===== src/rtl/multi_sensor_hub.sv =====
`default_nettype none
// ============================================================================
// Module   : multi_sensor_hub
// Brief    : UART command bridge; routes a 2-byte host frame to one of N_CH
//            sensor channels and returns a 2-byte status/data reply.
// Revision : 1.0 - initial release
// ============================================================================
module multi_sensor_hub #(
    parameter int N_CH           = 4,
    parameter int TIMEOUT_CYCLES = 100000000
) (
    input  logic              i_Clock,
    input  logic              i_Reset,
    input  logic              i_Rx_DV,
    input  logic [7:0]        i_Rx_Byte,
    output logic [N_CH-1:0]   o_En,
    output logic [7:0]        o_request,
    input  logic [N_CH-1:0]   i_Ch_Done,
    input  logic [8*N_CH-1:0] i_Ch_Data,
    output logic              o_Tx_DV,
    output logic [7:0]        o_Tx_Byte,
    input  logic              i_Tx_Done,
    output logic              o_busy
);

    localparam int ADDR_W = (N_CH > 1) ? $clog2(N_CH) : 1;
    localparam int CNT_W  = $clog2(TIMEOUT_CYCLES + 1);

    localparam logic [CNT_W-1:0] C_CNT_LAST = CNT_W'(TIMEOUT_CYCLES - 1);
    localparam logic [CNT_W-1:0] C_CNT_MAX  = CNT_W'(TIMEOUT_CYCLES);
    localparam logic [8:0]       C_N_CH     = 9'(N_CH);
    localparam logic [N_CH-1:0]  C_ONE      = N_CH'(1);
    localparam logic [7:0]       C_ERR_ADDR = 8'hE0;
    localparam logic [7:0]       C_ERR_TMO  = 8'hE1;

    localparam logic [2:0] S_IDLE      = 3'd0;
    localparam logic [2:0] S_WAIT_ADDR = 3'd1;
    localparam logic [2:0] S_WAIT_RESP = 3'd2;
    localparam logic [2:0] S_SEND0     = 3'd3;
    localparam logic [2:0] S_WAIT_TX0  = 3'd4;
    localparam logic [2:0] S_SEND1     = 3'd5;
    localparam logic [2:0] S_WAIT_TX1  = 3'd6;

    logic [2:0]        r_state;
    logic [CNT_W-1:0]  r_cnt;
    logic [7:0]        r_cmd;
    logic [ADDR_W-1:0] r_sel;
    logic [7:0]        r_data;
    logic [N_CH-1:0]   r_en;
    logic [7:0]        r_request;
    logic              r_tx_dv;
    logic [7:0]        r_tx_byte;
    logic              r_busy;

    logic              w_addr_ok;
    logic [N_CH-1:0]   w_onehot;
    logic              w_sel_done;
    logic [7:0]        w_sel_data;
    logic              w_expired;

    assign w_addr_ok  = ({1'b0, i_Rx_Byte} < C_N_CH);
    assign w_onehot   = C_ONE << i_Rx_Byte[ADDR_W-1:0];
    assign w_sel_done = i_Ch_Done[r_sel];
    assign w_sel_data = i_Ch_Data[{r_sel, 3'b000} +: 8];
    assign w_expired  = (r_cnt == C_CNT_LAST);

    always_ff @(posedge i_Clock) begin
        if (i_Reset) begin
            r_state   <= S_IDLE;
            r_cnt     <= '0;
            r_cmd     <= '0;
            r_sel     <= '0;
            r_data    <= '0;
            r_en      <= '0;
            r_request <= '0;
            r_tx_dv   <= 1'b0;
            r_tx_byte <= '0;
            r_busy    <= 1'b0;
        end else begin
            r_tx_dv <= 1'b0;
            // Saturating count; every transition below restarts it from zero.
            if (r_cnt != C_CNT_MAX) begin
                r_cnt <= r_cnt + 1'b1;
            end
            case (r_state)
                S_IDLE: begin
                    if (i_Rx_DV) begin
                        r_cmd   <= i_Rx_Byte;
                        r_cnt   <= '0;
                        r_state <= S_WAIT_ADDR;
                    end
                end
                S_WAIT_ADDR: begin
                    if (i_Rx_DV) begin
                        r_cnt  <= '0;
                        r_busy <= 1'b1;
                        if (w_addr_ok) begin
                            r_sel     <= i_Rx_Byte[ADDR_W-1:0];
                            r_en      <= w_onehot;
                            r_request <= r_cmd;
                            r_state   <= S_WAIT_RESP;
                        end else begin
                            r_data    <= '0;
                            r_tx_byte <= C_ERR_ADDR;
                            r_tx_dv   <= 1'b1;
                            r_state   <= S_SEND0;
                        end
                    end else if (w_expired) begin
                        r_cnt   <= '0;
                        r_state <= S_IDLE;
                    end
                end
                S_WAIT_RESP: begin
                    // A done from the selected channel wins over a coincident timeout.
                    if (w_sel_done || w_expired) begin
                        r_cnt     <= '0;
                        r_en      <= '0;
                        r_request <= '0;
                        r_tx_dv   <= 1'b1;
                        r_state   <= S_SEND0;
                        if (w_sel_done) begin
                            r_data    <= w_sel_data;
                            r_tx_byte <= 8'(r_sel);
                        end else begin
                            r_data    <= '0;
                            r_tx_byte <= C_ERR_TMO;
                        end
                    end
                end
                S_SEND0: begin
                    r_cnt   <= '0;
                    r_state <= S_WAIT_TX0;
                end
                S_WAIT_TX0: begin
                    if (i_Tx_Done) begin
                        r_cnt     <= '0;
                        r_tx_byte <= r_data;
                        r_tx_dv   <= 1'b1;
                        r_state   <= S_SEND1;
                    end
                end
                S_SEND1: begin
                    r_cnt   <= '0;
                    r_state <= S_WAIT_TX1;
                end
                S_WAIT_TX1: begin
                    if (i_Tx_Done) begin
                        r_cnt   <= '0;
                        r_busy  <= 1'b0;
                        r_state <= S_IDLE;
                    end
                end
                default: begin
                    r_cnt   <= '0;
                    r_en    <= '0;
                    r_busy  <= 1'b0;
                    r_state <= S_IDLE;
                end
            endcase
        end
    end

    assign o_En      = r_en;
    assign o_request = r_request;
    assign o_Tx_DV   = r_tx_dv;
    assign o_Tx_Byte = r_tx_byte;
    assign o_busy    = r_busy;

endmodule
`default_nettype wire


===== config.mk =====
export PLATFORM = asap7
export DESIGN_NAME = multi_sensor_hub
export DESIGN_NICKNAME = d
export VERILOG_FILES = /design/src/rtl/multi_sensor_hub.sv
export SDC_FILE = /design/constraint.sdc
export NUM_CORES = 1
export LEC_CHECK = 0
export BUFFER_PORTS_ARGS = -buffer_cell BUFx2_ASAP7_75t_R
export CAP_MARGIN = 20
export CORE_UTILIZATION = 48
export CORNER = WC
export DETAILED_ROUTE_END_ITERATION = 8
export GPL_TIMING_DRIVEN = 0
export PLACE_DENSITY = 0.71
export SETUP_SLACK_MARGIN = 2.0
export SYNTH_ARGS = -nofsm -noshare
export SYNTH_HDL_FRONTEND = slang
export SYNTH_SLANG_ARGS = --single-unit

===== constraint.sdc =====
# times in ps, capacitances in fF
create_clock -name i_Clock -period 1430 [get_ports i_Clock]
set_clock_uncertainty 15 [all_clocks]
set_input_delay 71.5 -clock i_Clock [delete_from_list [all_inputs] [get_ports i_Clock]]
set_output_delay 71.5 -clock i_Clock [all_outputs]
set_load 1 [all_outputs]

Word-level counts from Yosys, hierarchy flattened --
Index checks and enable logic that the tools add are counted.
Storage, ports and cells: flip-flop bits (word level) 70, latch bits 0, RAM bits 0, bits in read-only memories 0, input bits 48, output and inout bits 22, logic and storage cells 92, memories 0
Cells by class: $add $sub $neg 1, multiply operators 0, divide/modulo/power cells 0, order comparisons 2, eq/ne operators 16, shifts and indexed selects 2, multiplexer cells 44, bitwise logic cells 2, reduce and logical (&&, ||, !) cells 15
Operators with widths (count):
- 27-bit two-way mux | 6
- 27-bit case mux with 4 select lines | 1
- 8-bit two-way mux | 12
- 8-bit case mux with 2 select lines | 2
- 32-bit by 6-bit variable part select with 8-bit output | 1
- 27-bit by 1-bit adder with 27-bit output, second input constant | 1
- 27-bit == test, second input constant | 1
- 27-bit != test, second input constant | 1
- 8-bit case mux with 3 select lines | 1
- 3-bit case mux with 7 select lines | 1
- 3-bit two-way mux | 6
- 2-bit != test, second input constant | 7
- 4-bit two-way mux | 3
- 4-bit case mux with 3 select lines | 1
- 4-bit AND reduction | 3
- 5-bit AND reduction | 2
- 5-bit OR reduction | 2
- 3-bit == test, second input constant | 3
- 8-bit by 3-bit < comparator with 1-bit output, second input constant | 1
- 1-bit two-way mux | 8
- 3-bit by 2-bit == test with 1-bit output, second input constant | 2
- 1-bit case mux with 3 select lines | 2
- 3-bit AND reduction | 2
- 1-bit by 2-bit << shifter with 4-bit output, first input constant | 1
- other kinds (11) | 12

Logic depth before layout (Yosys ltp) --
Gate-level depths: netlist of run 1.
depth in word-level cells 5, gate-level depth with buffers 9, gate-level depth less buffers 6

Worst setup path before layout of run 1 --
OpenSTA, ideal clock, no wires.
path type register -> register, start point register r_cnt[1], end point register r_tx_byte[0] (netlist: o_Tx_Byte[0]), library setup time 7.9 ps, arrival 565.3 ps, data required time 1407.1 ps, slack 841.8 ps, cell stages (with the launch flop) 10, path buffers 3, clock period less this slack 588.2 ps, cell sequence DFFHQNx1 -> OR5x1 -> BUFx3 -> OR5x1 -> OR4x2 -> AO211x2 -> BUFx6f -> AO221x1 -> OA211x2 -> BUFx6f
On the way: cells in the longest elaborated chain, start to end 4
RTL lines:
- from (decl) | line 45 | logic [CNT_W-1:0] r_cnt;
- from (signal assigned) | line 83 | r_cnt <= r_cnt + 1'b1;
- 27-bit == test | line 65 | assign w_expired = (r_cnt == C_CNT_LAST);
- 1-bit logical OR | line 115 | if (w_sel_done || w_expired) begin
- 2-bit != test (no source line)
- 5-bit AND reduction (no source line)
- to (signal assigned) | line 123 | r_tx_byte <= 8'(r_sel);
- to (signal assigned) | line 137 | r_tx_byte <= r_data;
- to (decl) | line 52 | logic [7:0] r_tx_byte;
Every way passes these cells. A chain may end at the register's enable or synchronous reset.

Worst setup path in the final report of run 1 --
Same ends and word-level chain as after synthesis.

==> results of run 1 <==
[where the power goes]
part           internal [µW]  switching (µW)  total, µW
clock network           18.4            15.6       34.0
logic                   11.1            10.3       22.0
registers               49.0            1.48       50.7
total                   78.6            27.3        107
[metrics by stage]
stage,utilization (%),std cells,hold slack [ps],setup WS [ps]
after floorplan,-,446,71.07,841.8
after global placement,55.55,593,75.21,819.8
after detailed placement,55.55,593,73.75,819.8
after CTS,57.26,609,8.462,810.2
after global routing,57.26,609,6.203,795.8
final,57.26,609,11.50,811.0
[registers in the layout (all words and copies together) (netlist names)]
signal and cells:
o_En 4, o_Tx_Byte 8, o_Tx_DV 1, o_busy 1, o_request 8, r_cmd 8, r_cnt 27, r_data 8
r_sel 2, r_state 3
[worst register-to-register path: cells and delay by family (launching register included)]
kind            cells  stage delay [ps]
compound gates      3              150
buf+inv             3              101
flops               1              107
simple gates        3              243
[metal layers]
| layer | vias to the layer above | part of all wire, % |
|---|---|---|
| M1 | 1672 | - |
| M2 | 1971 | 39 |
| M3 | 177 | 50 |
| M4 | 42 | 8.9 |
| M5 | 0 | 2.7 |
| M6 | 0 | 0 |
| M7 | - | 0 |
[layout make-up]
type	instances	area [µm²]	share of cell area [%]
repair buffers	69	5.030	7.843
plain buffers	45	3.630	5.660
well taps	78	2.274	3.546
clock inverters	1	0.07290	0.1137
flip-flops and latches	70	20.41	31.83
inverters	47	2.056	3.205
multi-input cells	284	28.82	44.94
clock buffers	15	1.837	2.864
[logic make-up after synthesis]
| family | Yosys count | synth area share (%) |
|---|---|---|
| buf+inv | 92 | 10.35 |
| xor+xnor | 9 | 2.628 |
| compound gates | 102 | 21.32 |
| flops | 70 | 37.16 |
| simple gates | 173 | 28.54 |
[layout by cell type, fill, tap and decap left out]
cell and n:
BUFx2 109, DFFHQNx1 70, INVx1 47, AND2x2 45, OR3x1 44, AO21x1 32
NAND2x1 31, OAI21x1 19, AND3x1 18, OA211x2 15, OR2x2 10, AO32x1 10
OR4x1 9, XOR2x2 9, BUFx4 9, AOI21x1 7, OA21x2 7, OR5x1 5
BUFx6f 4, NOR2x1 3, AO211x2 3, BUFx4f 3, AOI221x1 3, AND4x1 3
BUFx10 3, AOI211x1 2, AO221x1 2, OAI22x1 1, NAND3x1 1, BUFx3 1
OR4x2 1, AND3x2 1, AOI22x1 1, AND5x1 1, NOR3x1 1, INVx3 1
[path summary, 6_finish.rpt]
| path | startpoint | to | cells after the start |
|---|---|---|---|
| worst max-delay path | r_cnt[1]$_SDFF_PP0_ | o_Tx_Byte[0]$_SDFFE_PP0P_ | 9 |
| worst min-delay path | i_Rx_Byte[0] | o_En[2]$_SDFFE_PP0P_ | 3 |
| worst max register to register | r_cnt[1]$_SDFF_PP0_ | o_Tx_Byte[0]$_SDFFE_PP0P_ | 9 |
| worst min register to register | r_data[4]$_SDFFE_PP0P_ | o_Tx_Byte[4]$_SDFFE_PP0P_ | 2 |
==> results.json, run 1 <==
{
  "place_hpwl_um": 781.3,
  "period_share_pct": 43.29,
  "synth_top_area_cell": "DFFHQNx1",
  "cts_tree": "done",
  "vdd_drop_max_uv": 1029,
  "synth_flop_cell": "DFFHQNx1",
  "max-cap-violations": 0,
  "cts_resized": 0,
  "synth-async-reset-ratio_pct": 0,
  "cp_max_fo": 10,
  "syn_to_final_growth_pct": 16.78,
  "antenna_left": 0,
  "tns_ps": 0,
  "leakage_uw": 0.8376,
  "grt.total_usage_pct": 7.793,
  "grt_pass1_wl_um": 1666,
  "synth.cell_area_um2": 54.92,
  "cp_slowest_cell": "DFFHQNx1",
  "m4WireLength_um": 88,
  "critPathMaxStageDelay_ps": 107,
  "grtUsagem4_pct": 4.175,
  "wl_m2_um": 382,
  "max_freq_mhz": 1615,
  "final_hold_viol_count": 0,
  "worstSetupPathType": "flop to flop",
  "clk_pin_slew_ps": 35,
  "die_y_um": 12.70,
  "crit_chain": "OR5x1, BUFx3, OR5x1, OR4x2, AO211x2, BUFx6f, AO221x1, OA211x2, BUFx6f",
  "final_nets": 574,
  "start_util_pct": 49.03,
  "clk_path_buf_depth": 2,
  "dpl_cell_area_um2": 62.23,
  "end_kind": "flop",
  "port_buffers": 69,
  "fin_total_pwr_uw": 106.7,
  "status": "complete, no violations",
  "wl_per_cell_um": 1.622,
  "grt_max_degree": 12,
  "rows": 39,
  "netlist_instances": 446,
  "synth_commonest_cells": "DFFHQNx1, INVx1, AND2x2, OR3x1, BUFx2",
  "final_area_um2": 64.14,
  "cts_hold_buffers": 0,
  "postCtsSetupBuffers": 0,
  "drive_gt1_share_pct": 41.62,
  "overflow": 0,
  "crit_family": "simple AND/OR/NAND/NOR gates",
  "wl_um": 988,
  "cts_num_sinks": 70,
  "avgSynthCellArea_um2": 0.1231,
  "ys_seq_area_share_pct": 37.16,
  "slew_headroom_pct": 68.03,
  "drcViolationCount": 0,
  "cts_root_buf": "BUFx4",
  "rsz0062_at_grt": "no",
  "maxSlewViolCount": 0,
  "fill_cells": 611,
  "viasPerCell": 6.342,
  "gp_congestion": 0.5481,
  "grt_util_m3_pct": 15.88,
  "grt_pass1_vias": 3837,
  "use_m2_pct": 15.84,
  "top_usage_layer": "M3",
  "hp-class": "input pin to flop",
  "ys_warn_count": 1,
  "drt_iter0_drc": 109,
  "cp_data_required_time_ps": 1504,
  "syn_nets": 494,
  "cts_made_buffers": 9,
  "ff2ff_setup_slack_ps": 811,
  "yosysMostFrequentCell": "DFFHQNx1",
  "ys_types": 33,
  "via_count": 3862,
  "firstDrtPassIters": 2,
  "critPathLaunchType": "flop",
  "min_period_ps": 619.0,
  "clk_latency_ps": 94,
  "worst-slew-pin-transition_ps": 102.3,
  "htree_levels": 3,
  "yosys.area.top_type_share_pct": 37.16,
  "wl_m3_um": 490,
  "setup_violations": 0,
  "power_density_nw_per_um2": 1664,
  "dieArea_um2": 161.2,
  "core_um2": 112.0,
  "crit_arrival_ps": 693,
  "synth_seq_cells": 70,
  "antenna_cells": 0,
  "pin_count": 70,
  "path_buf_inv": 3,
  "synth_area_leaders": "DFFHQNx1, AND2x2, OR3x1",
  "die_w_um": 12.70
}
No activity file was read; power rests on OpenSTA's default activity.
==> run 2, diff against run 1 <==
- ABC_AREA: not set -> 1
- PLACE_DENSITY: 0.71 -> 0.7
- clock period: 1430 -> 570 ps (I/O delays scaled with it)
==> results.json, run 2 <==
{
  "synth_area_leaders": "DFFHQNx1, NOR2x1, OAI21x1",
  "status": "complete, no violations",
  "worst-slew-pin-transition_ps": 167.1,
  "clk_latency_ps": 93,
  "cts_root_buf": "BUFx4",
  "crit_family": "simple AND/OR/NAND/NOR gates",
  "synth-async-reset-ratio_pct": 0,
  "tns_ps": 0,
  "wl_um": 1102,
  "place_hpwl_um": 888.8,
  "grt_pass1_vias": 4448,
  "cts_tree": "done",
  "r2r_cells": 9,
  "end_kind": "flop",
  "synth_commonest_cells": "DFFHQNx1, NOR2x1, INVx1, OAI21x1, NAND2x1",
  "power_density_nw_per_um2": 5963,
  "ys_types": 37,
  "grt_pass1_wl_um": 1905,
  "regMostFlops": "r_cnt",
  "path_buf_inv": 1,
  "vdd_drop_max_uv": 2667,
  "grt_max_degree": 13,
  "post-route-util_pct": 56.54,
  "port_buffers": 68,
  "rr_endpoint": "r_cnt[9]$_SDFF_PP0_",
  "grt.total_usage_pct": 7.743,
  "htree_levels": 3,
  "yosys.area.top_type_share_pct": 30.97,
  "netlist_instances": 528,
  "antenna_cells": 0,
  "clk_path_buf_depth": 2,
  "layout_commonest_cell": "BUFx2",
  "synth.cell_area_um2": 65.90,
  "postCtsSetupBuffers": 0,
  "ff2ff_setup_slack_ps": 30,
  "min_to": "r_data[3]$_SDFFE_PP0P_",
  "hold_depth": 4,
  "leakage_uw": 0.9410,
  "synth_seq_cells": 70,
  "cp_data_required_time_ps": 624,
  "gp_congestion": 0.5287,
  "worst_path_most_repeated_cell": "NAND2x2",
  "drcViolationCount": 0,
  "ys_seq_area_share_pct": 30.97,
  "firstDrtPassIters": 3,
  "final_nets": 670,
  "wl_m3_um": 572,
  "crit_chain": "NOR2x2, NAND2x2, NOR2x2, NAND2x2, NOR2x1, OAI21x1, NAND2x2, BUFx12f, NOR3x2",
  "syn_nets": 576,
  "crit_arrival_ps": 594,
  "final_hold_viol_count": 0,
  "clk_pin_slew_ps": 35,
  "largest_register_ffs": 27,
  "max_freq_mhz": 1851,
  "drive_gt1_share_pct": 41.37,
  "avgSynthCellArea_um2": 0.1248,
  "min_period_ps": 540.4,
  "die_w_um": 13.72,
  "syn_to_final_growth_pct": 16.17,
  "path_depth": 9,
  "critPathMaxStageDelay_ps": 117,
  "viasPerCell": 6.191,
  "pin_count": 70,
  "rows": 43,
  "m4WireLength_um": 57,
  "cts_num_sinks": 70,
  "dieArea_um2": 188.2,
  "wl_per_cell_um": 1.548,
  "slew_headroom_pct": 47.78,
  "rr_startpoint": "r_cnt[0]$_SDFF_PP0_",
  "die_y_um": 13.72,
  "period_share_pct": 94.80,
  "start_util_pct": 48.67,
  "wl_m2_um": 412,
  "antenna_left": 0,
  "cp_slowest_cell": "DFFHQNx1",
  "fill_cells": 730,
  "max-cap-violations": 0,
  "via_count": 4408,
  "hp-class": "input pin to flop",
  "timing.hold.ws_ps": 6.562,
  "ys_warn_count": 1,
  "cp_max_fo": 10,
  "overflow": 0,
  "yosysMostFrequentCell": "DFFHQNx1",
  "maxSlewViolCount": 0,
  "setup_violations": 0,
  "worstSetupPathType": "flop to flop",
  "synth_top_area_cell": "DFFHQNx1",
  "final_cell_mix": "BUFx2, DFFHQNx1, NOR2x1, INVx1, OAI21x1",
  "min_from": "i_Reset",
  "synth_flop_cell": "DFFHQNx1",
  "rsz0062_at_grt": "no",
  "drt_iter0_drc": 58,
  "core_um2": 135.4,
  "cts_made_buffers": 9,
  "critPathLaunchType": "flop"
}
[run 2: cell types whose count changed after synthesis, sizes merged, moves of 9 or more]
cell,before,now
AO21,32,7
AO32,10,1
OR4,10,1
BUF,45,26
NAND3,1,16
NOR2,3,85
AOI21,7,21
OA21,7,26
NAND2,31,45
OR3,44,10
OAI21,19,48
AND2,45,35
INV,47,68
[run 2: kinds of logic after synthesis]
group           after synthesis  share of synthesized area (%)
xor+xnor                     17                          4.137
simple gates                229                          35.97
buf+inv                      94                          8.717
flops                        70                          30.97
compound gates              118                          20.20
[run 2: worst register-to-register path, delay by kind of cell (launching register included)]
family / cells / stage delay (ps)
and+or+nand+nor: 7 / 258
AOI/OAI and AO/OA: 1 / 73
buffers and inverters: 1 / 54
DFF: 1 / 117
[run 2: area by class of cell]
cell class	count	area (µm²)	share of cell area, %
Buffer	26	2.668	3.485
Clock buffer	11	1.793	2.342
Clock inverter	4	0.2916	0.3809
Inverter	68	3.076	4.018
Multi-Input combinational cell	364	39.75	51.91
Sequential cell	70	20.43	26.68
Tap cell	86	2.508	3.276
Timing Repair Buffer	83	6.051	7.903
[run 2: repair_timing]
item / in CTS / in global routing
hold buffers: 15 / 0
hold endpoints to repair: 14 / 0
resized for setup: 0 / 1
endpoints found under the setup margin: 0 / 2
[run 2: layer usage]
layer / up-vias / global-route usage, % / part of all wire, %
M6: 0 / 0 / 0
M7: - / 0 / 0
M3: 148 / 16.39 / 52
M5: 0 / 3.085 / 5.4
M2: 2321 / 15.30 / 37
M1: 1878 / - / -
M4: 61 / 2.851 / 5.2
[run 2: worst max path at each step]
stage | end | slack (ps) | start
global route | r_cnt[9]$_SDFF_PP0_ | 5 | r_cnt[0]$_SDFF_PP0_
global placement | r_cnt[9]$_SDFF_PP0_ | 35 | r_state[2]$_SDFFE_PP0P_
detailed placement | r_cnt[9]$_SDFF_PP0_ | 30 | r_cnt[0]$_SDFF_PP0_
finish | r_cnt[9]$_SDFF_PP0_ | 30 | r_cnt[0]$_SDFF_PP0_
floorplan | r_cnt[1]$_SDFF_PP0_ | 75 | r_cnt[0]$_SDFF_PP0_
CTS | r_cnt[9]$_SDFF_PP0_ | 24 | r_cnt[0]$_SDFF_PP0_
[run 2: stage by stage]
step,std cells,setup WS [ps],power (µW),area (µm²)
finish,712,29.63,456.5,76.56
detailed placement,682,29.95,367.4,73.37
global placement,682,35.46,366.2,73.37
global route,712,4.913,474.4,76.56
CTS,712,24.24,460.2,76.55
floorplan,528,74.53,337.2,65.90
[run 2: power by group]
group / internal, µW / switching, µW
combinational: 89.3 / 114
clock: 52.0 / 41.7
sequential: 147 / 10.9
total: 289 / 167
==> run 3, diff against run 2 <==
- CORE_UTILIZATION: 48 -> 30
- CTS_CLUSTER_DIAMETER: not set -> 5
- PLACE_DENSITY: 0.7 -> not set
==> results.json, run 3 (same netlist as run 2, synthesis figures left out) <==
{
  "status": "complete, no violations",
  "cp_slowest_cell": "DFFHQNx1",
  "cts_root_buf": "BUFx4",
  "leakage_uw": 0.9441,
  "clk_latency_ps": 94,
  "crit_chain": "INVx3, NOR2x2, NAND2x2, NOR3x2, NOR2x1, OAI21x1, NAND2x2, BUFx12f, NOR2x2",
  "place_hpwl_um": 1015,
  "cp_max_fo": 10,
  "wl_m2_um": 488,
  "cts_tree": "done",
  "layout_commonest_cell": "BUFx2",
  "antenna_left": 0,
  "worst-slew-pin-transition_ps": 167.6,
  "grt_pass1_vias": 4517,
  "clk_pin_slew_ps": 36,
  "grt.total_usage_pct": 5.694,
  "final_cell_mix": "BUFx2, DFFHQNx1, NOR2x1, INVx1, OAI21x1",
  "max-cap-violations": 0,
  "start_util_pct": 30.66,
  "rows": 54,
  "wl_per_cell_um": 1.698,
  "antenna_cells": 0,
  "hp-class": "input pin to flop",
  "die_w_um": 16.82,
  "postCtsSetupBuffers": 0,
  "firstDrtPassIters": 3,
  "tns_ps": 0,
  "clk_path_buf_depth": 2,
  "core_um2": 214.9,
  "drive_gt1_share_pct": 41.21,
  "pin_count": 70,
  "dpl_cell_area_um2": 74.01,
  "period_share_pct": 95.48,
  "grt_max_degree": 13,
  "m4WireLength_um": 68,
  "power_density_nw_per_um2": 6061,
  "overflow": 0,
  "final_area_um2": 77.39,
  "timing.hold.ws_ps": 7.063,
  "rsz0062_at_grt": "no",
  "largest_register_ffs": 27,
  "drt_iter0_drc": 61,
  "syn_to_final_growth_pct": 17.43,
  "final_nets": 669,
  "gp_congestion": 0.5383,
  "cts_made_buffers": 9,
  "vdd_drop_max_uv": 1828,
  "dieArea_um2": 282.9,
  "via_count": 4437,
  "drcViolationCount": 0,
  "worstSetupPathType": "flop to flop",
  "htree_levels": 3,
  "final_hold_viol_count": 0,
  "die_y_um": 16.82,
  "end_kind": "flop",
  "crit_arrival_ps": 601,
  "min_period_ps": 544.2,
  "cp_data_required_time_ps": 627,
  "viasPerCell": 6.045,
  "regMostFlops": "r_cnt",
  "grt_pass1_wl_um": 2089,
  "maxSlewViolCount": 0,
  "critPathMaxStageDelay_ps": 124,
  "setup_violations": 0,
  "slew_headroom_pct": 47.63,
  "wl_um": 1246,
  "cts_num_sinks": 70,
  "critPathLaunchType": "flop",
  "port_buffers": 68,
  "wl_m3_um": 632,
  "max_freq_mhz": 1837
}
[run 3: cell type report]
class / instances / area (µm²)
Fill cell: 1031 / 137.5
Multi-Input combinational cell: 364 / 39.75
Sequential cell: 70 / 20.41
Timing Repair Buffer: 82 / 5.978
Tap cell: 108 / 3.149
Inverter: 68 / 3.076
Buffer: 26 / 2.668
Clock buffer: 14 / 2.187
Clock inverter: 2 / 0.1750
[run 3: worst max-delay path, delay by kind of cell, from the launching register on]
kind	cells	cell delay [ps]
buffers and inverters	2	92
AOI/OAI and AO/OA	1	73
and+or+nand+nor	6	211
DFF	1	124
[run 3: power by group]
part           switching (µW)  internal, µW  leakage [µW]
registers                11.4           147         0.182
clock network            42.5          60.7        0.0446
logic                     117          89.2         0.717
total                     171           297         0.944
[run 3: worst paths after layout]
kind                                                  end                       from  slack, ps  cells past startpoint
worst max register to register       r_cnt[11]$_SDFF_PP0_    r_state[2]$_SDFFE_PP0P_         26                      9
worst min register to register  o_request[7]$_SDFFE_PP0P_  o_request[7]$_SDFFE_PP0P_         77                      3
worst max-delay path                 r_cnt[11]$_SDFF_PP0_    r_state[2]$_SDFFE_PP0P_         26                      9
worst min-delay path               r_data[3]$_SDFFE_PP0P_              i_Ch_Data[27]          7                      5
[run 3: repair_timing]
| action | in CTS | in global routing |
|---|---|---|
| resized for setup | 0 | 0 |
| endpoints found under the setup margin | 0 | 0 |
| hold buffers | 14 | 0 |
| hold endpoints to repair | 15 | 0 |
[run 3: metal layers]
metal / vias up / track usage, % / share of wire (%)
M6: 0 / 0 / 0
M5: 0 / 2.362 / 4.6
M4: 50 / 1.627 / 5.5
M2: 2346 / 11.77 / 39
M7: - / 0 / 0
M1: 1878 / - / -
M3: 163 / 11.88 / 51
[run 3: metrics by stage]
stage | std cells | setup slack [ps] | util (%) | power [µW]
floorplan | 528 | 74.53 | - | 337.2
global placement | 704 | 33.92 | 34.43 | 368.4
detailed placement | 704 | 32.48 | 34.43 | 370.6
CTS | 734 | 25.97 | 36.01 | 472.1
global route | 734 | 4.096 | 36.01 | 487.3
finish | 734 | 25.78 | 36.01 | 469.1
